Note: the PDK is modified. The flow below ran on IHP SG13G2 with a modified .lib file, in which the cells' delays, pin capacitances and power were randomly rescaled. The results are therefore not those of the original IHP SG13G2. The other PDK files (.lef, .gds, wire RC) are unchanged.

[config.mk]
export PLATFORM = ihp-sg13g2
export DESIGN_NAME = vc_traffic_source
export DESIGN_NICKNAME = d
export VERILOG_FILES = /design/src/rtl/vc_traffic_source.sv
export SDC_FILE = /design/constraint.sdc
export NUM_CORES = 1
export LEC_CHECK = 0
export BUFFER_PORTS_ARGS = -buffer_cell sg13g2_buf_2
export CAP_MARGIN = 20
export CORE_ASPECT_RATIO = 1.4
export CORE_MARGIN = 20
export CORE_UTILIZATION = 55
export DETAILED_ROUTE_END_ITERATION = 10
export LIB_FILES = /design/modified/sg13g2_stdcell_typ_1p20V_25C.lib
export PLACE_DENSITY = 0.76
export SLEW_MARGIN = 5
export SYNTH_ARGS = -nofsm -noshare
export SYNTH_HDL_FRONTEND = slang
export SYNTH_SLANG_ARGS = --single-unit
[constraint.sdc]
create_clock -name clk -period 2.85 [get_ports clk]
set_input_delay 0.285 -clock clk [delete_from_list [all_inputs] [get_ports clk]]
set_output_delay 0.285 -clock clk [all_outputs]
set_load 0.005 [all_outputs]
[src/rtl/vc_traffic_source.sv]
// vc_traffic_source
//   Transmitter end of the QoS ingress interface. It emits per-VC word
//   streams and obeys per-VC flow control from the QoS block. Each cycle,
//   one eligible VC is chosen round-robin.
// Ports
//   clk, rst        rising-edge clock; asynchronous active-high reset
//   enb             global enable (low freezes state, suppresses wr_en/done)
//   iniciar         start-burst pulse, honoured only in IDLE
//   cuenta          per-VC word counts, VC i at cuenta[i*CW +: CW]
//   pausa           per-VC pause request
//   continuar       per-VC resume request
//   error_full      per-VC overflow error (aborts that VC)
//   vc_id           target VC of the current word
//   data_word       current word payload
//   wr_en           word valid this cycle
//   idle            FSM is in IDLE
//   done            one-cycle pulse at burst completion
//   vc_error        sticky per-VC abort flags
module vc_traffic_source #(
    parameter  int QUEUE_QUANTITY = 4,
    parameter  int BUF_WIDTH      = 3,
    parameter  int MAX_WORDS      = 16,
    localparam int CW             = $clog2(MAX_WORDS + 1),
    localparam int VW             = $clog2(QUEUE_QUANTITY)
) (
    input  logic                         clk,
    input  logic                         rst,
    input  logic                         enb,
    input  logic                         iniciar,
    input  logic [QUEUE_QUANTITY*CW-1:0] cuenta,
    input  logic [QUEUE_QUANTITY-1:0]    pausa,
    input  logic [QUEUE_QUANTITY-1:0]    continuar,
    input  logic [QUEUE_QUANTITY-1:0]    error_full,
    output logic [VW-1:0]                vc_id,
    output logic [BUF_WIDTH:0]           data_word,
    output logic                         wr_en,
    output logic                         idle,
    output logic                         done,
    output logic [QUEUE_QUANTITY-1:0]    vc_error
);

    typedef enum logic [1:0] {IDLE, SEND, DONE} state_t;

    state_t                      state;
    logic [CW-1:0]               rem [QUEUE_QUANTITY];
    logic [CW-1:0]               seq [QUEUE_QUANTITY];
    logic [QUEUE_QUANTITY-1:0]   pause;
    logic [VW-1:0]               ptr;

    logic [QUEUE_QUANTITY-1:0]   elig;
    logic                        pending;
    logic                        win_found;
    logic [VW-1:0]               win;
    logic [VW-1:0]               cand;
    logic [VW-1:0]               nxt_ptr;
    logic [BUF_WIDTH:0]          word;

    // Arbitration: scan cyclically from ptr, first eligible VC wins.
    // pending ignores pause so that paused VCs with work keep the FSM in SEND.
    always_comb begin
        elig      = '0;
        pending   = 1'b0;
        win_found = 1'b0;
        win       = '0;
        cand      = '0;
        for (int unsigned k = 0; k < QUEUE_QUANTITY; k++) begin
            elig[k] = (rem[k] != '0) && !pause[k] && !vc_error[k];
            pending = pending | ((rem[k] != '0) && !vc_error[k]);
        end
        for (int unsigned off = 0; off < QUEUE_QUANTITY; off++) begin
            cand = VW'((32'(ptr) + off) % QUEUE_QUANTITY);
            if (!win_found && elig[cand]) begin
                win_found = 1'b1;
                win       = cand;
            end
        end
        word    = (BUF_WIDTH + 1)'(32'(win) * 32'd4 + 32'(seq[win]));
        nxt_ptr = VW'((32'(win) + 32'd1) % QUEUE_QUANTITY);
    end

    always_ff @(posedge clk or posedge rst) begin
        if (rst) begin
            state     <= IDLE;
            vc_id     <= '0;
            data_word <= '0;
            wr_en     <= 1'b0;
            done      <= 1'b0;
            idle      <= 1'b1;
            vc_error  <= '0;
            pause     <= '0;
            ptr       <= '0;
            for (int unsigned k = 0; k < QUEUE_QUANTITY; k++) begin
                rem[k] <= '0;
                seq[k] <= '0;
            end
        end else if (!enb) begin
            // Freeze: state holds; done is also dropped so a freeze while
            // in DONE cannot stretch the completion pulse.
            wr_en <= 1'b0;
            done  <= 1'b0;
        end else begin
            wr_en <= 1'b0;
            done  <= 1'b0;
            case (state)
                IDLE: begin
                    if (iniciar) begin
                        for (int unsigned k = 0; k < QUEUE_QUANTITY; k++) begin
                            rem[k] <= cuenta[k*CW +: CW];
                            seq[k] <= '0;
                        end
                        pause    <= '0;
                        vc_error <= '0;
                        ptr      <= '0;
                        idle     <= 1'b0;
                        if (cuenta == '0) begin
                            state <= DONE;
                            done  <= 1'b1;
                        end else begin
                            state <= SEND;
                        end
                    end
                end
                SEND: begin
                    if (!pending) begin
                        state <= DONE;
                        done  <= 1'b1;
                    end else if (win_found) begin
                        wr_en     <= 1'b1;
                        vc_id     <= win;
                        data_word <= word;
                        rem[win]  <= rem[win] - 1'b1;
                        seq[win]  <= seq[win] + 1'b1;
                        ptr       <= nxt_ptr;
                    end
                    // Flag sampling comes after the word update so that an
                    // abort's rem clear overrides a same-cycle decrement.
                    for (int unsigned k = 0; k < QUEUE_QUANTITY; k++) begin
                        if (pausa[k]) begin
                            pause[k] <= 1'b1;
                        end else if (continuar[k]) begin
                            pause[k] <= 1'b0;
                        end
                        if (error_full[k]) begin
                            vc_error[k] <= 1'b1;
                            rem[k]      <= '0;
                        end
                    end
                end
                DONE: begin
                    state <= IDLE;
                    idle  <= 1'b1;
                end
                default: begin
                    state <= IDLE;
                    idle  <= 1'b1;
                end
            endcase
        end
    end

endmodule

[ihp-sg13g2_excerpts/config.mk]
# Some lines of ihp-sg13g2/config.mk
# A value set with ?= is a default, which the design's own settings replace.
export DONT_USE_CELLS += \
sg13g2_lgcp_1 \
sg13g2_sighold \
sg13g2_slgcp_1 \
sg13g2_dfrbp_2
export IO_PLACER_V ?= Metal2
export IO_PLACER_H ?= Metal3
export MIN_ROUTING_LAYER    ?= Metal2
export MAX_ROUTING_LAYER    ?= Metal5
[ihp-sg13g2_excerpts/tech.lef]
# Some lines of ihp-sg13g2/lef/sg13g2_tech.lef
LAYER Metal2
  TYPE ROUTING ;
  DIRECTION VERTICAL ;
  PITCH 0.48 ;
  WIDTH 0.20 ;
END Metal2
LAYER Metal3
  TYPE ROUTING ;
  DIRECTION HORIZONTAL ;
  PITCH 0.42 ;
  WIDTH 0.20 ;
END Metal3
LAYER Metal4
  TYPE ROUTING ;
  DIRECTION VERTICAL ;
  PITCH 0.48 ;
  WIDTH 0.20 ;
END Metal4
LAYER Metal5
  TYPE ROUTING ;
  DIRECTION HORIZONTAL ;
  PITCH 0.42 ;
  WIDTH 0.20 ;
END Metal5
# Some lines of ihp-sg13g2/lef/sg13g2_stdcell.lef
SITE CoreSite
  CLASS CORE ;
  SIZE 0.48 BY 3.78 ;
END CoreSite
[ihp-sg13g2_excerpts/setRC.tcl]
# Some lines of ihp-sg13g2/setRC.tcl
# kohm/um and pF/um, for estimates until the routed wires are extracted.
set_layer_rc -layer Metal2 -resistance 2.53519E-03 -capacitance 1.69121E-04
set_layer_rc -layer Metal3 -resistance 1.54329E-03 -capacitance 1.82832E-04
set_layer_rc -layer Metal4 -resistance 6.31424E-04 -capacitance 1.66454E-04
set_layer_rc -layer Metal5 -resistance 6.84051E-04 -capacitance 8.57431E-05
set_wire_rc -signal -resistance 2.07259E-03 -capacitance 1.73072E-04
set_wire_rc -clock -resistance 2.48603E-03 -capacitance 1.44812E-04
[ihp-sg13g2_excerpts/modified/cells.lib]
/* modified .lib: these are not the original PDK's values */
/* An excerpt, not the whole library; the values are the modified ones that the flow read. It holds,
   for a selection of cell families, the type with the most instances after synthesis (run 1). It
   also covers part of the worst setup path after synthesis (run 1). Delay tables are given for some
   arcs of that path, cut to the rows and columns near its slews and loads. Where several tables fit
   an arc's edges, the slowest sets its delay; tables that set no delay on this path are left out.
   Further tables are examples, with their first few index points only. Everything else is left out.
   */
/* /design/modified/sg13g2_stdcell_typ_1p20V_25C.lib (modified) */
library (sg13g2_stdcell_typ_1p20V_25C) {
  delay_model : table_lookup;
  capacitive_load_unit (1,pf);
  leakage_power_unit : "1pW";
  time_unit : "1ns";
  voltage_unit : "1V";
  nom_voltage : 1.2;
  power_lut_template (POWER_7x7ds1) {
    variable_1 : input_transition_time;
    variable_2 : total_output_net_capacitance;
  }
  lu_table_template (TIMING_DELAY_7x7ds1) {
    variable_1 : input_net_transition;
    variable_2 : total_output_net_capacitance;
  }
  power_lut_template (passive_POWER_7x1ds1) {
    variable_1 : input_transition_time;
  }
  cell (sg13g2_a21oi_1) {
    area : 9.072;
    cell_leakage_power : 206.059;
    pin (Y) {
      direction : "output";
      function : "!((A1*A2)+B1)";
      max_capacitance : 0.3;
      timing () {
        related_pin : "A2";
        timing_sense : negative_unate;
        timing_type : combinational;
        cell_fall (TIMING_DELAY_7x7ds1) {
          index_1 ("0.0966, 0.174, 0.3294");
          index_2 ("0.001, 0.0234");
          values ( \
            "0.0500424, 0.121152", \
            "0.0631046, 0.143467", \
            "0.0812723, 0.180267" \
          );
        }
      }
    }
    pin (A1) {
      direction : "input";
      capacitance : 0.00349615;
    }
    pin (A2) {
      direction : "input";
      capacitance : 0.00353741;
    }
    pin (B1) {
      direction : "input";
      capacitance : 0.00333882;
    }
  }
  cell (sg13g2_and3_1) {
    area : 12.7008;
    cell_leakage_power : 263.992;
    pin (X) {
      direction : "output";
      function : "(A*B*C)";
      max_capacitance : 0.3;
      timing () {
        related_pin : "A";
        timing_sense : positive_unate;
        timing_type : combinational;
        cell_rise (TIMING_DELAY_7x7ds1) {
          index_1 ("0.0186, 0.0966");
          index_2 ("0.001, 0.0234");
          values ( \
            "0.0575363, 0.105925", \
            "0.077888, 0.126604" \
          );
        }
      }
    }
    pin (A) {
      direction : "input";
      capacitance : 0.00258643;
    }
    pin (B) {
      direction : "input";
      capacitance : 0.0025647;
    }
    pin (C) {
      direction : "input";
      capacitance : 0.00257293;
    }
  }
  cell (sg13g2_buf_4) {
    area : 14.5152;
    cell_leakage_power : 880.494;
    pin (X) {
      direction : "output";
      function : "A";
      max_capacitance : 1.2;
      timing () {
        related_pin : "A";
        timing_sense : positive_unate;
        timing_type : combinational;
        cell_rise (TIMING_DELAY_7x7ds1) {
          index_1 ("0.0186, 0.0966");
          index_2 ("0.001, 0.0936, 0.156");
          values ( \
            "0.0680282, 0.140613, 0.182874", \
            "0.10806, 0.18178, 0.223821" \
          );
        }
      }
    }
    pin (A) {
      direction : "input";
      capacitance : 0.00459067;
    }
  }
  cell (sg13g2_dfrbpq_1) {
    area : 48.9888;
    cell_leakage_power : 1153.77;
    pin (Q) {
      direction : "output";
      function : "IQ";
      max_capacitance : 0.3;
      timing () {
        related_pin : "CLK";
        timing_sense : non_unate;
        timing_type : rising_edge;
        cell_fall (TIMING_DELAY_7x7ds1) {
          index_1 ("0.0186, 0.0966");
          index_2 ("0.001, 0.0234");
          values ( \
            "0.132685, 0.179841", \
            "0.165029, 0.212294" \
          );
        }
      }
    }
    pin (CLK) {
      direction : "input";
      capacitance : 0.00276968;
      internal_power () {
        rise_power (passive_POWER_7x1ds1) {
          index_1 ("0.0186, 0.0966");
          values ( \
            "0.0101631, 0.00980766" \
          );
        }
      }
    }
    pin (D) {
      direction : "input";
      capacitance : 0.00141962;
    }
    pin (RESET_B) {
      direction : "input";
      capacitance : 0.00508666;
    }
    ff (IQ,IQN) {
      clear : "RESET_B'";
      clocked_on : "CLK";
      next_state : "D";
    }
  }
  cell (sg13g2_inv_1) {
    area : 5.4432;
    cell_leakage_power : 92.6147;
    pin (Y) {
      direction : "output";
      function : "!(A)";
      max_capacitance : 0.3;
      timing () {
        related_pin : "A";
        timing_sense : negative_unate;
        timing_type : combinational;
        cell_rise (TIMING_DELAY_7x7ds1) {
          index_1 ("0.0186, 0.0966, 0.174");
          index_2 ("0.001, 0.0234");
          values ( \
            "0.0150122, 0.0619747", \
            "0.0290784, 0.0929867", \
            "0.0361053, 0.117552" \
          );
        }
      }
    }
    pin (A) {
      direction : "input";
      capacitance : 0.00286745;
    }
  }
  cell (sg13g2_mux2_1) {
    area : 18.144;
    cell_leakage_power : 578.897;
    pin (X) {
      direction : "output";
      function : "(!S*A0)+(S*A1)";
      max_capacitance : 0.3;
      timing () {
        related_pin : "S";
        timing_sense : negative_unate;
        timing_type : combinational;
        when : "(A0 * !A1)";
        cell_fall (TIMING_DELAY_7x7ds1) {
          index_1 ("0.0186, 0.0966");
          index_2 ("0.001, 0.0234, 0.039");
          values ( \
            "0.079006, 0.11667, 0.137262", \
            "0.0980354, 0.135658, 0.15632" \
          );
        }
      }
      internal_power () {
        related_pin : "S";
        rise_power (POWER_7x7ds1) {
          index_1 ("0.0186, 0.0966");
          index_2 ("0.001, 0.0234");
          values ( \
            "0.00753372, 0.00784962", \
            "0.00745791, 0.00775779" \
          );
        }
      }
    }
    pin (A0) {
      direction : "input";
      capacitance : 0.00275274;
    }
    pin (A1) {
      direction : "input";
      capacitance : 0.00285576;
    }
    pin (S) {
      direction : "input";
      capacitance : 0.00499981;
    }
  }
  cell (sg13g2_nand2_1) {
    area : 7.2576;
    cell_leakage_power : 134.055;
    pin (Y) {
      direction : "output";
      function : "!(A*B)";
      max_capacitance : 0.3;
      timing () {
        related_pin : "A";
        timing_sense : negative_unate;
        timing_type : combinational;
        cell_rise (TIMING_DELAY_7x7ds1) {
          index_1 ("0.0186, 0.0966, 0.174");
          index_2 ("0.001, 0.0234, 0.039");
          values ( \
            "0.0115862, 0.0442988, 0.066349", \
            "0.0222899, 0.0660516, 0.0888884", \
            "0.0276314, 0.0832871, 0.108851" \
          );
        }
      }
    }
    pin (A) {
      direction : "input";
      capacitance : 0.00357855;
    }
    pin (B) {
      direction : "input";
      capacitance : 0.00369287;
    }
  }
  cell (sg13g2_nor2_1) {
    area : 7.2576;
    cell_leakage_power : 145.116;
    pin (Y) {
      direction : "output";
      function : "!(A+B)";
      max_capacitance : 0.3;
    }
    pin (A) {
      direction : "input";
      capacitance : 0.00282783;
    }
    pin (B) {
      direction : "input";
      capacitance : 0.00271473;
    }
  }
  cell (sg13g2_nor4_2) {
    area : 21.7728;
    pin (Y) {
      direction : "output";
      function : "!(A+B+C+D)";
      max_capacitance : 0.6;
      timing () {
        related_pin : "A";
        timing_sense : negative_unate;
        timing_type : combinational;
        cell_rise (TIMING_DELAY_7x7ds1) {
          index_1 ("0.0186, 0.0966");
          index_2 ("0.001, 0.0468, 0.078");
          values ( \
            "0.102308, 0.355225, 0.524854", \
            "0.125727, 0.37915, 0.549389" \
          );
        }
      }
    }
    pin (A) {
      direction : "input";
      capacitance : 0.00535576;
    }
    pin (B) {
      direction : "input";
      capacitance : 0.00531696;
    }
    pin (C) {
      direction : "input";
      capacitance : 0.00527502;
    }
    pin (D) {
      direction : "input";
      capacitance : 0.00514659;
    }
  }
  cell (sg13g2_o21ai_1) {
    area : 9.072;
    cell_leakage_power : 183.628;
    pin (Y) {
      direction : "output";
      function : "!((A1+A2)*B1)";
      max_capacitance : 0.3;
      timing () {
        related_pin : "A1";
        timing_sense : negative_unate;
        timing_type : combinational;
        cell_rise (TIMING_DELAY_7x7ds1) {
          index_1 ("0.0186, 0.0966, 0.174");
          index_2 ("0.001, 0.0234");
          values ( \
            "0.0601573, 0.201264", \
            "0.0858135, 0.230429", \
            "0.102496, 0.255389" \
          );
        }
      }
      internal_power () {
        related_pin : "B1";
        rise_power (POWER_7x7ds1) {
          index_1 ("0.0186, 0.0966");
          index_2 ("0.001, 0.0234");
          values ( \
            "0.00105295, 0.00137225", \
            "0.00095759, 0.0012255" \
          );
        }
      }
    }
    pin (A1) {
      direction : "input";
      capacitance : 0.00354013;
    }
    pin (A2) {
      direction : "input";
      capacitance : 0.00350763;
    }
    pin (B1) {
      direction : "input";
      capacitance : 0.00337011;
    }
  }
  cell (sg13g2_or2_1) {
    area : 9.072;
    cell_leakage_power : 164.3;
    pin (X) {
      direction : "output";
      function : "(A+B)";
      max_capacitance : 0.3;
      timing () {
        related_pin : "A";
        timing_sense : positive_unate;
        timing_type : combinational;
        cell_rise (TIMING_DELAY_7x7ds1) {
          index_1 ("0.0186, 0.0966");
          index_2 ("0.001, 0.0234");
          values ( \
            "0.028747, 0.0623939", \
            "0.0477005, 0.0816143" \
          );
        }
      }
    }
    pin (A) {
      direction : "input";
      capacitance : 0.00278969;
    }
    pin (B) {
      direction : "input";
      capacitance : 0.00259575;
    }
  }
  cell (sg13g2_xor2_1) {
    area : 14.5152;
    cell_leakage_power : 382.571;
    pin (X) {
      direction : "output";
      function : "(A^B)";
      max_capacitance : 0.3;
      timing () {
        related_pin : "A";
        timing_sense : non_unate;
        timing_type : combinational;
        cell_rise (TIMING_DELAY_7x7ds1) {
          index_1 ("0.0186, 0.0966, 0.174");
          index_2 ("0.001, 0.0234");
          values ( \
            "0.0352357, 0.1144", \
            "0.0524038, 0.13426", \
            "0.06291, 0.150978" \
          );
        }
      }
    }
    pin (A) {
      direction : "input";
      capacitance : 0.00574527;
    }
    pin (B) {
      direction : "input";
      capacitance : 0.00513561;
    }
  }
}
# results with the modified .lib
---- Yosys cells after proc, flatten, opt, wreduce, memory -nomap -nowiden ----
Cells that the tools add are included.
W data, S select, Z words.
word-level totals
  memories kept ........................... 0
  input port bits ......................... 36
  logic and storage cells ................. 184
  latch bits .............................. 0
  output and inout port bits .............. 13
  RAM bits ................................ 0
  ROM bits ................................ 0
  register bits after elaboration ......... 61
cells by class
  mux-type cells .......................... 72
  equal/unequal tests ..................... 21
  reduce and logical (&&, ||, !) cells .... 50
  bitwise logic cells ..................... 5
  $mul .................................... 0
  div/mod/pow operators ................... 0
  shift operators ......................... 0
  $add $sub $neg .......................... 7
  magnitude comparators ................... 6
operator list
  operator               count
  $mux W20               6
  $pmux W20 S2           2
  $mux W5                9
  $bwmux W20             2
  $ne A3 B3 Y1 const B   12
  $reduce_and A4 Y1      9
  $mux W1                29
  $reduce_and A5 Y1      5
  $bmux W5 S2            2
  $logic_not A20 Y1      1
  $mux W2                10
  $reduce_bool A5 Y1     4
  $logic_and A1 B1 Y1    16
  $ne A2 B2 Y1 const B   8
  $pmux W4 S2            2
  $lt A2 B3 Y1 const B   4
  $logic_not A1 Y1       11
  $demux W5 S2           1
  $bmux W1 S2            4
  $pmux W2 S2            2
  $reduce_and A3 Y1      2
  $add A5 B1 Y5 const B  1
  $sub A5 B1 Y5 const B  1
  $add A2 B1 Y2 const B  2
  other kinds (12)       16

---- Depth between registers and ports, before layout ----
Gate-level depths: netlist (run 1).
  depth in word-level cells ............... 25
  mapped depth ............................ 12
  depth with buffers taken out ............ 9

---- Worst setup path before layout (run 1) ----
No wires, ideal clock.
  path kind ............................... register -> register
  start ................................... reg rem[13] (netlist bit)
  end ..................................... reg rem[3] (netlist bit)
  path buffers ............................ 2
  library setup time ...................... 0.111 ns
  setup slack ............................. 1.469 ns
  period minus slack after synthesis ...... 1.381 ns
  cell stages (with the launch flop) ...... 12
  data required time ...................... 2.739 ns
  data arrival time ....................... 1.270 ns
  cell sequence ........................... dfrbpq_1 nor4_2 a21oi_1 a221oi_1 nor2_1 nor2b_1 buf_4 mux2_1 buf_4 nor4_2 nor3_1 a221oi_1
on the way
  longest elaborated chain between the ends .. 25
  elaborated cells between the ends (all ways) .. 47
  classes of those cells .................. 1 x add/sub; 2 x order compare; 2 x eq/ne; 26 x mux; 4 x bitwise; 12 x reduce/logical
RTL lines
  element                                                               RTL line  text
  start, declared                                                       45        logic [CW-1:0] rem [QUEUE_QUANTITY];
  start signal, assigned by index                                       108       rem[k] <= cuenta[k*CW +: CW];
  start signal, assigned by index                                       131       rem[win] <= rem[win] - 1'b1;
  $reduce_bool A5 Y1                                                    67, 68
  $logic_and A1 B1 Y1 (2 in a row)                                      67        elig[k] = (rem[k] != '0) && !pause[k] && !vc_error[k];
  $bmux W1 S2                                                           72        if (!win_found && elig[cand]) begin
  $mux W1 (not written as such)                                         72
  $mux W1                                                               72
  $logic_not A1 Y1                                                      72
  $logic_and A1 B1 Y1                                                   72
  $mux W1                                                               72
  (+8 left out)                                                         -
  $mux W5 (not written as such) or $logic_and A1 B1 Y1 (tied branches)  131
  $mux W5 (not written as such)                                         131
  $sub A5 B1 Y5 or $demux W5 S2 (tied branches)                         131
  $bwmux W20                                                            131
  $mux W20                                                              127       end else if (win_found) begin
  $mux W20                                                              124       if (!pending) begin
  $mux W5                                                               143       if (error_full[k]) begin
  $pmux W20 S2                                                          104       case (state)
Parallel ways exist; a longest one is shown, timed or not. The select of a mux whose other input is x is not followed.
A chain may end at the register's enable or synchronous reset.

---- Worst setup path in the final report (run 1) ----
  start ................................... reg rem[8] (netlist bit)
  end ..................................... reg rem[3] (netlist bit)
The elaborated chain is that of the path after synthesis.

---- Use of the excerpt's cells after synthesis (run 1) ----
instances and area
  cell type         count  area (µm²)
  o21ai_1           60     544.3
  dfrbpq_1          57     2792.4
  nand2_1           48     348.4
  a21oi_1           30     272.2
  mux2_1            29     526.2
  nor2_1            28     203.2
  inv_1             27     147.0
  or2_1             7      63.5
  buf_4             5      72.6
  and3_1            5      63.5
  nor4_2            4      87.1
  xor2_1            3      43.5
  other types (23)  82     959.6
  all cells         385    6123.3

---- Slew, load and delay along the worst setup path after synthesis (run 1) ----
No wires, ideal clock.
launch
  path kind ............................... register -> register
  clock arrival at the launching flip-flop .. 0.0000 ns
arcs
  cell type  arc       transitions   slew at the input (ns)  load (pF)  arc delay (ns)  arrival at the output (ns)
  dfrbpq_1   CLK -> Q  rise -> fall  0.0000                  0.0116     0.1472          0.1472
  nor4_2     A -> Y    fall -> rise  0.0385                  0.0105     0.1607          0.3079
  a21oi_1    A2 -> Y   rise -> fall  0.1381                  0.0062     0.0748          0.3828
  a221oi_1   A2 -> Y   fall -> rise  0.0475                  0.0064     0.1231          0.5059
  nor2_1     A -> Y    rise -> fall  0.1036                  0.0026     0.0536          0.5595
  nor2b_1    A -> Y    fall -> rise  0.0330                  0.0048     0.0574          0.6168
  buf_4      A -> X    rise -> rise  0.0558                  0.0428     0.1201          0.7369
  mux2_1     S -> X    rise -> fall  0.0574                  0.0044     0.0942          0.8311
  buf_4      A -> X    fall -> fall  0.0223                  0.0314     0.0819          0.9130
  nor4_2     A -> Y    fall -> rise  0.0370                  0.0173     0.1980          1.1110
  nor3_1     A -> Y    rise -> fall  0.1889                  0.0034     0.0821          1.1931
  a221oi_1   B1 -> Y   fall -> rise  0.0534                  0.0014     0.0766          1.2697
at the end point
  data arrival time ....................... 1.2697 ns
  data required time ...................... 2.7389 ns
  setup slack ............................. 1.4692 ns

# results with the modified .lib
==> flow_summary.yaml, run 1 <==
floorplan:
  die_w_microns: 129.2
  coreArea_sq_um: 10740
  die-area_sq_um: 21300
  die_h_microns: 164.9
  rows: 32
  start_util_pct: 57.01
  io_pins: 49
  taps: 0
cells_and_area:
  final_cells: 468
  diodes: 0
  most-common-layout-cells: "o21ai_1 (60), dfrbpq_1 (57), nand2_1 (48), buf_2 (48), inv_1 (34)"
  stdcell_area_sq_um: 7009
  final_common_cell: "o21ai_1"
  layout.nets: 499
  drive_gt1_share_pct: 16.03
  area_growth_pct: 14.46
place:
  dp_hpwl_microns: 10110
  post_dp_cell_area_sq_um: 6579
  place_congestion: 0.5092
  dp_cells: 444
  numPortBuffers: 48
grt:
  busiest_layer: "Metal2"
  grt_use_total_pct: 8.589
  grt_max_degree: 17
  grt_pass1_wl_microns: 19910
  metal4_usage_pct: 0.4425
  use_metal2_pct: 23.52
  grt_pass1_vias: 3046
  gr-usage-metal3_pct: 11.78
  overflow: 0
  antenna_found_initial: 0
setup_path:
  rr_startpoint: "rem[8]$_DFFE_PP0P_"
  crit_path_end_kind: "flop"
  rrSetupSlack_ns: 0.99
  path_cells: "nor4_2, a21oi_1, nand3_1, nand4_1, buf_1, buf_1, mux2_1, mux2_1, nor4_2, nor3_1, a221oi_1"
  startpoint_type: "flop"
  worstPathRequired_ns: 3.08
  reg2reg_depth: 11
  crit_fanout: 8
  crit_type: "reg2reg"
  arrival_ns: 2.09
  slowest_stage: "nor4_2"
  cpPeakStageDelay_ns: 0.26
  rr_endpoint: "rem[3]$_DFFE_PP0P_"
sta:
  fanout_violations: 1
  tightest_slew_ns: 0.3724
  fin_setup_tns_ns: 0
  post-route-period-util_pct: 65.23
  post-route-min-period_ns: 1.859
  hold_viol_final: 0
  slew_headroom_pct: 85.15
  report.final.slew_viol_count: 0
  grt_setup_unrepaired: "false"
  fmax_ghz: 0.5379
  final.setup_skew_ns: 0.007679
  finalSetupViolCount: 0
worst_hold_path:
  hp-class: "in2reg"
  hp-start: "enb"
  holdPathEnd: "idle$_DFFE_PP1P_"
  min_path_cells: 2
synthesis:
  yosysSeqAreaShare_pct: 45.60
  synth.distinct_cells: 35
  synth_area_per_cell_sq_um: 15.91
  syn_nets: 421
  synth_warnings: 1
  synth_cells: 385
  ys.flop_type: "dfrbpq_1"
  syn-cell-area_sq_um: 6124
  ys_ff_latch: 57
drt:
  drt_iter0_markers: 215
  vias: 3074
  route.detailed.drc: 0
  ant_nets: 0
  wl_per_cell_microns: 27.04
  viasPerCell: 6.568
  wl_microns: 12650
  dr.pass1.iters: 4
cts:
  htreeDepth: 4
  clk_pin_slew_ns: 0.03
  cts_setup_buffers: 0
  cts-root-buf: "buf_4"
  cts_resized: 0
  cts_tree: "done"
  worstSkewPairLatency_ns: 0.35
  cts_buffer_depth: 2
  cts_buffers: 17
  postCtsHoldBufs: 0
  clock_sinks: 57
run_status:
  violations: "max-fanout violations"
  outcome: "finished, violations left"
job:
  drv_cap: 0
==> kinds of logic (layout without fill, tap and decap cells) <==
logic type	count (synthesis)	count (layout)	synth area share, %
compound gates	107	107	16.83
mux	32	32	10.46
xor+xnor	5	5	1.185
simple gates	142	142	20.77
flops	57	57	45.60
buf+inv	42	125	5.156
==> layout make-up <==
| type | count | area (sq um) |
|---|---|---|
| clock buffer | 17 | 391.9 |
| fill | 545 | 3732 |
| inverter | 27 | 147.0 |
| multi-input combinational | 286 | 3016 |
| clock inverter | 7 | 38.10 |
| sequential | 57 | 2792 |
| timing repair buffer | 74 | 624.2 |
==> synthesized netlist by cell type (2+ instances only) <==
master | number | share of area, %
o21ai_1 | 60 | 8.9
dfrbpq_1 | 57 | 46
nand2_1 | 48 | 5.7
a21oi_1 | 30 | 4.4
mux2_1 | 29 | 8.6
nor2_1 | 28 | 3.3
inv_1 | 27 | 2.4
nand2b_1 | 11 | 1.6
nand3_1 | 10 | 1.5
a22oi_1 | 7 | 1.2
or2_1 | 7 | 1.0
nor4_1 | 6 | 1.1
and3_1 | 5 | 1.0
buf_1 | 5 | 0.59
buf_4 | 5 | 1.2
nor3_1 | 5 | 0.74
a21o_1 | 4 | 0.83
a221oi_1 | 4 | 0.95
and2_1 | 4 | 0.59
buf_2 | 4 | 0.59
nor2b_1 | 4 | 0.59
nor4_2 | 4 | 1.4
mux4_1 | 3 | 1.9
or3_1 | 3 | 0.62
xor2_1 | 3 | 0.71
nor3_2 | 2 | 0.53
xnor2_1 | 2 | 0.47
==> routing by layer <==
layer	wire length, microns	up-vias
Metal2	6914	1378
Metal1	-	1551
Metal5	0	-
Metal3	4618	145
Metal4	1121	0
==> worst max-delay path, delay by kind of cell (launching register included) <==
family	cells	cell delay, ns
compound gates	2	0.19
flops	1	0.17
mux	2	0.19
simple gates	5	0.79
buf+inv	2	0.40
==> worst max-delay path by stage <==
stage,from,end,slack (ns)
finish,rem[8]$_DFFE_PP0P_,rem[3]$_DFFE_PP0P_,0.99
detailed placement,rem[8]$_DFFE_PP0P_,rem[3]$_DFFE_PP0P_,1.02
global placement,rem[4]$_DFFE_PP0P_,rem[3]$_DFFE_PP0P_,1.08
floorplan,rem[13]$_DFFE_PP0P_,rem[3]$_DFFE_PP0P_,1.47
CTS,rem[8]$_DFFE_PP0P_,rem[3]$_DFFE_PP0P_,1.01
global route,rem[8]$_DFFE_PP0P_,rem[3]$_DFFE_PP0P_,0.86
==> registers in the layout, indices dropped and copies added, names as in the netlist <==
register,flops
pause,4
rem,20
vc_error,4
wr_en,1
vc_id,2
idle,1
seq,16
ptr,2
state,2
done,1
data_word,4
==> stage by stage <==
step	util, %	hold WS (ns)	setup WS [ns]
2_1_floorplan	-	0.2128	1.469
3_3_place_gp	61.25	0.2217	1.078
3_5_place_dp	61.25	0.2279	1.023
4_1_cts	65.25	0.07897	1.005
5_1_grt	65.25	0.06185	0.8557
6_report	65.25	0.08929	0.9908
Power of run 1 is left out: the tool's default activity adds up to more than one toggle a clock period on the data nets, which glitch-free logic cannot reach.
==> run 2, diff against run 1 <==
--- a/config.mk
+++ b/config.mk
@@ -5,6 +5,7 @@
 export SDC_FILE = /design/constraint.sdc
 export NUM_CORES = 1
 export LEC_CHECK = 0
+export ABC_AREA = 1
 export BUFFER_PORTS_ARGS = -buffer_cell sg13g2_buf_2
 export CAP_MARGIN = 20
 export CORE_ASPECT_RATIO = 1.4
@@ -12,7 +13,7 @@
 export CORE_UTILIZATION = 55
 export DETAILED_ROUTE_END_ITERATION = 10
 export LIB_FILES = /design/modified/sg13g2_stdcell_typ_1p20V_25C.lib
-export PLACE_DENSITY = 0.76
+export PLACE_DENSITY = 0.75
 export SLEW_MARGIN = 5
 export SYNTH_ARGS = -nofsm -noshare
 export SYNTH_HDL_FRONTEND = slang
==> constraint.sdc (replaced) <==
create_clock -name clk -period 1.75 [get_ports clk]
set_input_delay 0.175 -clock clk [delete_from_list [all_inputs] [get_ports clk]]
set_output_delay 0.175 -clock clk [all_outputs]
set_load 0.005 [all_outputs]
# results with the modified .lib
==> run 2 against run 1 <==
The run still ends with max-fanout violations unresolved. Maximum frequency up 27%. Final cell count rose by 29%. Area after synthesis is 7.2% higher. Routed wire length up 11%. Utilization grew 1.2 points. Setup slack got worse by 0.71 ns. Sequential share of layout area decreased by 3.3 points. Synthesized cell count is 32% higher. Global-route usage rose by 0.40 points. Critical endpoint is now rem[11]$_DFFE_PP0P_. Highest routed layer is now Metal5.
==> flow_summary.yaml, run 2 <==
synthesis:
  syn-cell-area_sq_um: 6566
  yosysSeqAreaShare_pct: 42.53
  ys.flop_type: "dfrbpq_1"
  synthXorXnorAreaFrac_pct: 1.326
  synth-simple-area-share_pct: 36.70
  synth_warnings: 1
  synth_area_per_cell_sq_um: 12.90
  synth_comb_area_leader: "simple AND/OR/NAND/NOR gates"
  synthTopCellsByArea: "dfrbpq_1 (43%), nand2_1 (19%), nand3_1 (7.0%)"
  synth_cells: 509
  yosys.area.top_type: "dfrbpq_1"
  syn_nets: 545
  synth_common_cells: "nand2_1 (169), inv_1 (75), dfrbpq_1 (57)"
  synth.distinct_cells: 26
  synth_top_cell_area_share_pct: 42.53
  synth_most_common_cell: "nand2_1"
  synthMuxAreaShare_pct: 0.5526
  synth-compound-area-share_pct: 8.649
  ys_ff_latch: 57
setup_path:
  crit_type: "reg2reg"
  arrival_ns: 1.71
  startpoint: "ptr[0]$_DFFE_PP0P_"
  cpPeakStageDelay_ns: 0.29
  path_cells: "xnor2_1, nand3_1, nand2_1, nand2_1, nand2_1, nand2_1, nand2_2, inv_1, buf_1, nand3_1, nand2_1, nor2_2, xnor2_1, nand2_1, nand3_1, o21ai_1, inv_1"
  crit_path_end_kind: "flop"
  startpoint_type: "flop"
  rr_startpoint: "ptr[0]$_DFFE_PP0P_"
  slowest_stage: "dfrbpq_1"
  worstPathRequired_ns: 1.99
  crit_fanout: 8
  crit_path_frequent_cell: "nand2_1"
  rrSetupSlack_ns: 0.28
cells_and_area:
  final_common_cell: "nand2_1"
  largest_register_ffs: 20
  fillCellCount: 624
  most-common-layout-cells: "nand2_1 (169), inv_1 (82), dfrbpq_1 (57)"
  reg_top3: "rem: 20 flops, seq: 16 flops"
  utilization_pct: 66.46
  layout.nets: 636
  area_growth_pct: 16.36
  drive_gt1_share_pct: 16.53
  regMostFlops: "rem"
  stdcell_area_sq_um: 7640
  diodes: 0
drt:
  ant_nets: 0
  route.detailed.drc: 0
  dr.pass1.iters: 4
  wl_microns: 14110
  viasPerCell: 5.954
  vias: 3602
  wl_per_cell_microns: 23.32
  drt_iter0_markers: 267
floorplan:
  coreArea_sq_um: 11500
  die_w_microns: 132.3
  rows: 33
  taps: 0
  die-area_sq_um: 22400
  die_h_microns: 169.3
  start_util_pct: 57.12
  io_pins: 49
cts:
  clock_sinks: 57
  cts-root-buf: "buf_4"
  cts_setup_buffers: 0
  cts_buffer_depth: 2
  cts_tree: "done"
  cts_buffers: 17
  worstSkewPairLatency_ns: 0.34
  htreeDepth: 4
  clk_pin_slew_ns: 0.03
grt:
  grt_use_total_pct: 8.988
  grt_max_degree: 17
  metal4_usage_pct: 0
  use_metal2_pct: 25.98
  grt_pass1_wl_microns: 22360
  overflow: 0
  grt_pass1_vias: 3544
  gr-usage-metal3_pct: 11.84
  busiest_layer: "Metal2"
  antenna_found_initial: 0
sta:
  fanout_violations: 1
  final.setup_skew_ns: 0.009510
  report.final.slew_viol_count: 0
  fin_setup_tns_ns: 0
  slew_headroom_pct: 89.80
  tightest_slew_ns: 0.2558
  finalHoldWorstSlack_ns: 0.02090
  grt_setup_unrepaired: "false"
  post-route-min-period_ns: 1.469
  post-route-period-util_pct: 83.93
  hold_viol_final: 0
  finalSetupViolCount: 0
  fmax_ghz: 0.6809
place:
  place_congestion: 0.4782
  post_dp_cell_area_sq_um: 6982
  numPortBuffers: 48
  dp_hpwl_microns: 11130
run_status:
  outcome: "finished, violations left"
  violations: "max-fanout violations"
worst_hold_path:
  hp-start: "cuenta[17]"
  hp-class: "in2reg"
job:
  drv_cap: 0
==> run 2: cell count changes in the layout (fill, tap and decap cells not counted), sizes merged, moves of 14 or more <==
cell / previous run / this run
nand3: 10 / 51
inv: 34 / 94
nand2: 49 / 179
o21ai: 60 / 34
nand4: 1 / 17
mux2: 29 / 2
dlygate4sd3: 0 / 14
a21oi: 31 / 9
==> run 2: layout make-up <==
type / count / area [sq um] / share of cell area [%]
Timing Repair Buffer: 82 / 811.0 / 10.62
Clock buffer: 17 / 391.9 / 5.129
Inverter: 87 / 506.2 / 6.626
Sequential cell: 57 / 2792 / 36.55
Clock inverter: 7 / 38.10 / 0.4987
Multi-Input combinational cell: 355 / 3101 / 40.58
==> run 2: worst paths after layout <==
path,endpoint,cells after the start
setup / recovery,rem[11]$_DFFE_PP0P_,17
hold / removal,rem[2]$_DFFE_PP0P_,5
setup reg to reg,rem[11]$_DFFE_PP0P_,17
hold reg to reg,seq[16]$_DFFE_PP0P_,2
max in group asynchronous,rem[11]$_DFFE_PP0P_,4
min in group asynchronous,seq[1]$_DFFE_PP0P_,2
==> run 2: kinds of logic after synthesis <==
group                     after synthesis
and+or+nand+nor                       290
muxes                                   2
xor gates and xnor gates                6
buffers and inverters                  97
DFF                                    57
AOI/OAI and AO/OA                      57
==> run 2: stage by stage <==
stage	worst slack, ns	instances
finish	0.2813	605
global route	0.1632	605
CTS	0.2935	601
detailed placement	0.3117	567
global placement	0.3593	567
floorplan	0.5162	509
==> run 2: per-layer routing <==
layer	wire, microns	vias to the layer above	part of all wire (%)
Metal4	946	4	6.7
Metal5	47	-	0.33
Metal2	8013	1620	57
Metal3	5100	132	36
Metal1	-	1846	-
==> run 2: critical path, delay by kind of cell, from the launching register on <==
| family | cells | cell delay (ns) |
|---|---|---|
| AO/OA/AOI/OAI | 1 | 0.05 |
| XOR/XNOR | 2 | 0.30 |
| buffers and inverters | 3 | 0.23 |
| flip-flops | 1 | 0.29 |
| AND/OR/NAND/NOR | 11 | 0.48 |
==> run 2: what timing repair did <==
action	CTS	global route
hold buffers	10	4
gates resized for setup	0	0
hold endpoints to repair	9	4
Power of run 2 is left out for the same reason.
==> run 3, diff against run 2 <==
==> constraint.sdc (replaced) <==
create_clock -name clk -period 1.4 [get_ports clk]
set_input_delay 0.14 -clock clk [delete_from_list [all_inputs] [get_ports clk]]
set_output_delay 0.14 -clock clk [all_outputs]
set_load 0.005 [all_outputs]
# results with the modified .lib
==> run 3 against run 2 <==
Global-route usage grew 0.34 points. Design area grew 4.6%. Maximum frequency grew 13%. Clock-buffer cell count is the same. Critical path depth is the same. Die area is the same. Critical endpoint is now data_word[1]$_DFFE_PP0P_. Highest routed layer unchanged. Worst hold slack is essentially flat. The flow still finishes with violations (max-fanout violations). First-iteration DRC count grew 13%.
==> flow_summary.yaml, run 3 (synthesis results as in run 2) <==
floorplan:
  coreArea_sq_um: 11500
  io_pins: 49
  die-area_sq_um: 22400
  die_w_microns: 132.3
  rows: 33
  die_h_microns: 169.3
  taps: 0
  start_util_pct: 57.12
drt:
  viasPerCell: 5.923
  wl_microns: 14640
  ant_nets: 0
  vias: 3779
  drt_iter0_markers: 303
  route.detailed.drc: 0
  dr.pass1.iters: 5
  wl_per_cell_microns: 22.95
run_status:
  violations: "max-fanout violations"
  outcome: "finished, violations left"
sta:
  worst_slack_ns: 0.09758
  fanout_violations: 1
  final.setup_skew_ns: 0.005207
  fin_setup_tns_ns: 0
  post-route-min-period_ns: 1.302
  report.final.slew_viol_count: 0
  hold_viol_final: 0
  tightest_slew_ns: 0.2550
  fmax_ghz: 0.7678
  slew_headroom_pct: 89.83
  finalSetupViolCount: 0
  post-route-period-util_pct: 93.03
setup_path:
  crit_fanout: 7
  arrival_ns: 1.55
  crit_type: "reg2reg"
  critPathTopFamily: "simple AND/OR/NAND/NOR gates"
  crit_path_end_kind: "flop"
  rr_startpoint: "rem[4]$_DFFE_PP0P_"
  cpPeakStageDelay_ns: 0.19
  slowest_stage: "dfrbpq_1"
  path_cells: "nor2_2, nand3_1, nand4_1, nand2_1, nand2b_1, nand3_1, nand3_1, nand2_2, inv_2, nand2_2, inv_2, nand2_1, nand4_1, buf_1, buf_1, buf_1, mux2_1"
  startpoint_type: "flop"
  rr_endpoint: "data_word[1]$_DFFE_PP0P_"
  reg2reg_depth: 17
  worstPathRequired_ns: 1.65
  cp_num_buf_inv: 5
  rrSetupSlack_ns: 0.1
grt:
  grt_max_degree: 17
  overflow: 0
  grt_pass1_vias: 3531
  grt_use_total_pct: 9.325
  grt_pass1_wl_microns: 22830
  antenna_found_initial: 0
worst_hold_path:
  hp-class: "in2reg"
  min_path_cells: 5
  holdPathEnd: "rem[15]$_DFFE_PP0P_"
  hp-start: "cuenta[0]"
cts:
  cts_buffers: 17
  htreeDepth: 4
  cts_buffer_depth: 2
  worstSkewPairLatency_ns: 0.35
  cts_tree: "done"
  clk_pin_slew_ns: 0.03
  clock_sinks: 57
  cts-root-buf: "buf_4"
cells_and_area:
  largest_register_ffs: 20
  stdcell_area_sq_um: 7994
  area_growth_pct: 21.75
  regMostFlops: "rem"
  fillCellCount: 580
  most-common-layout-cells: "nand2_1 (169), inv_1 (81), buf_2 (57)"
  diodes: 0
  drive_gt1_share_pct: 17.87
  reg_top3: "rem: 20 flops, seq: 16 flops"
  final_cells: 638
  layout.nets: 669
  final_common_cell: "nand2_1"
job:
  drv_cap: 0
place:
  post_dp_cell_area_sq_um: 7074
  dp_hpwl_microns: 11130
  pre_cts_slack_ns: 0.02794
  place_congestion: 0.4745
  numPortBuffers: 48
  dp_cells: 578
[run 3: metrics by stage]
stage	hold slack, ns	util, %
floorplan	0.2040	-
global placement	0.2121	61.54
detailed placement	0.2127	61.54
CTS	0.001624	68.54
global route	0.01372	69.54
finish	0.02050	69.54
[run 3: layer usage]
metal   routed length [microns]  global-route usage (%)
Metal2                     8470                   27.65
Metal3                     5121                   11.73
Metal4                     1024                 0.04227
Metal5                       25                       0
[run 3: worst register-to-register path: cells and delay by family (launching register included)]
family,cells,stage delay [ns]
flip-flops,1,0.19
multiplexers,1,0.06
AND/OR/NAND/NOR,11,0.63
buffers and inverters,5,0.33
[run 3: worst max-delay path by stage]
stage,to,depth (start not counted),slack [ns],start
5_1_grt,rem[8]$_DFFE_PP0P_,21,-0.01,rem[13]$_DFFE_PP0P_
3_5_place_dp,rem[13]$_DFFE_PP0P_,18,0.03,ptr[0]$_DFFE_PP0P_
4_1_cts,rem[13]$_DFFE_PP0P_,18,0.008,ptr[0]$_DFFE_PP0P_
2_1_floorplan,rem[13]$_DFFE_PP0P_,20,0.17,ptr[0]$_DFFE_PP0P_
6_report,data_word[1]$_DFFE_PP0P_,17,0.1,rem[4]$_DFFE_PP0P_
3_3_place_gp,seq[17]$_DFFE_PP0P_,17,0.08,ptr[0]$_DFFE_PP0P_
[run 3: cell type report]
class	instances	area, sq um	area share (%)
Multi-Input combinational cell	355	3104	38.83
Inverter	87	508.0	6.355
Clock buffer	17	391.9	4.902
Clock inverter	7	38.10	0.4766
Timing Repair Buffer	115	1154	14.43
Sequential cell	57	2798	35.00
[run 3: timing repair]
item / in CTS / in global routing
hold buffers: 23 / 0
setup buffers: 0 / 13
resized for setup: 0 / 7
setup endpoints to repair: 0 / 35
hold endpoints to repair: 19 / 0
Power of run 3 is left out for the same reason.
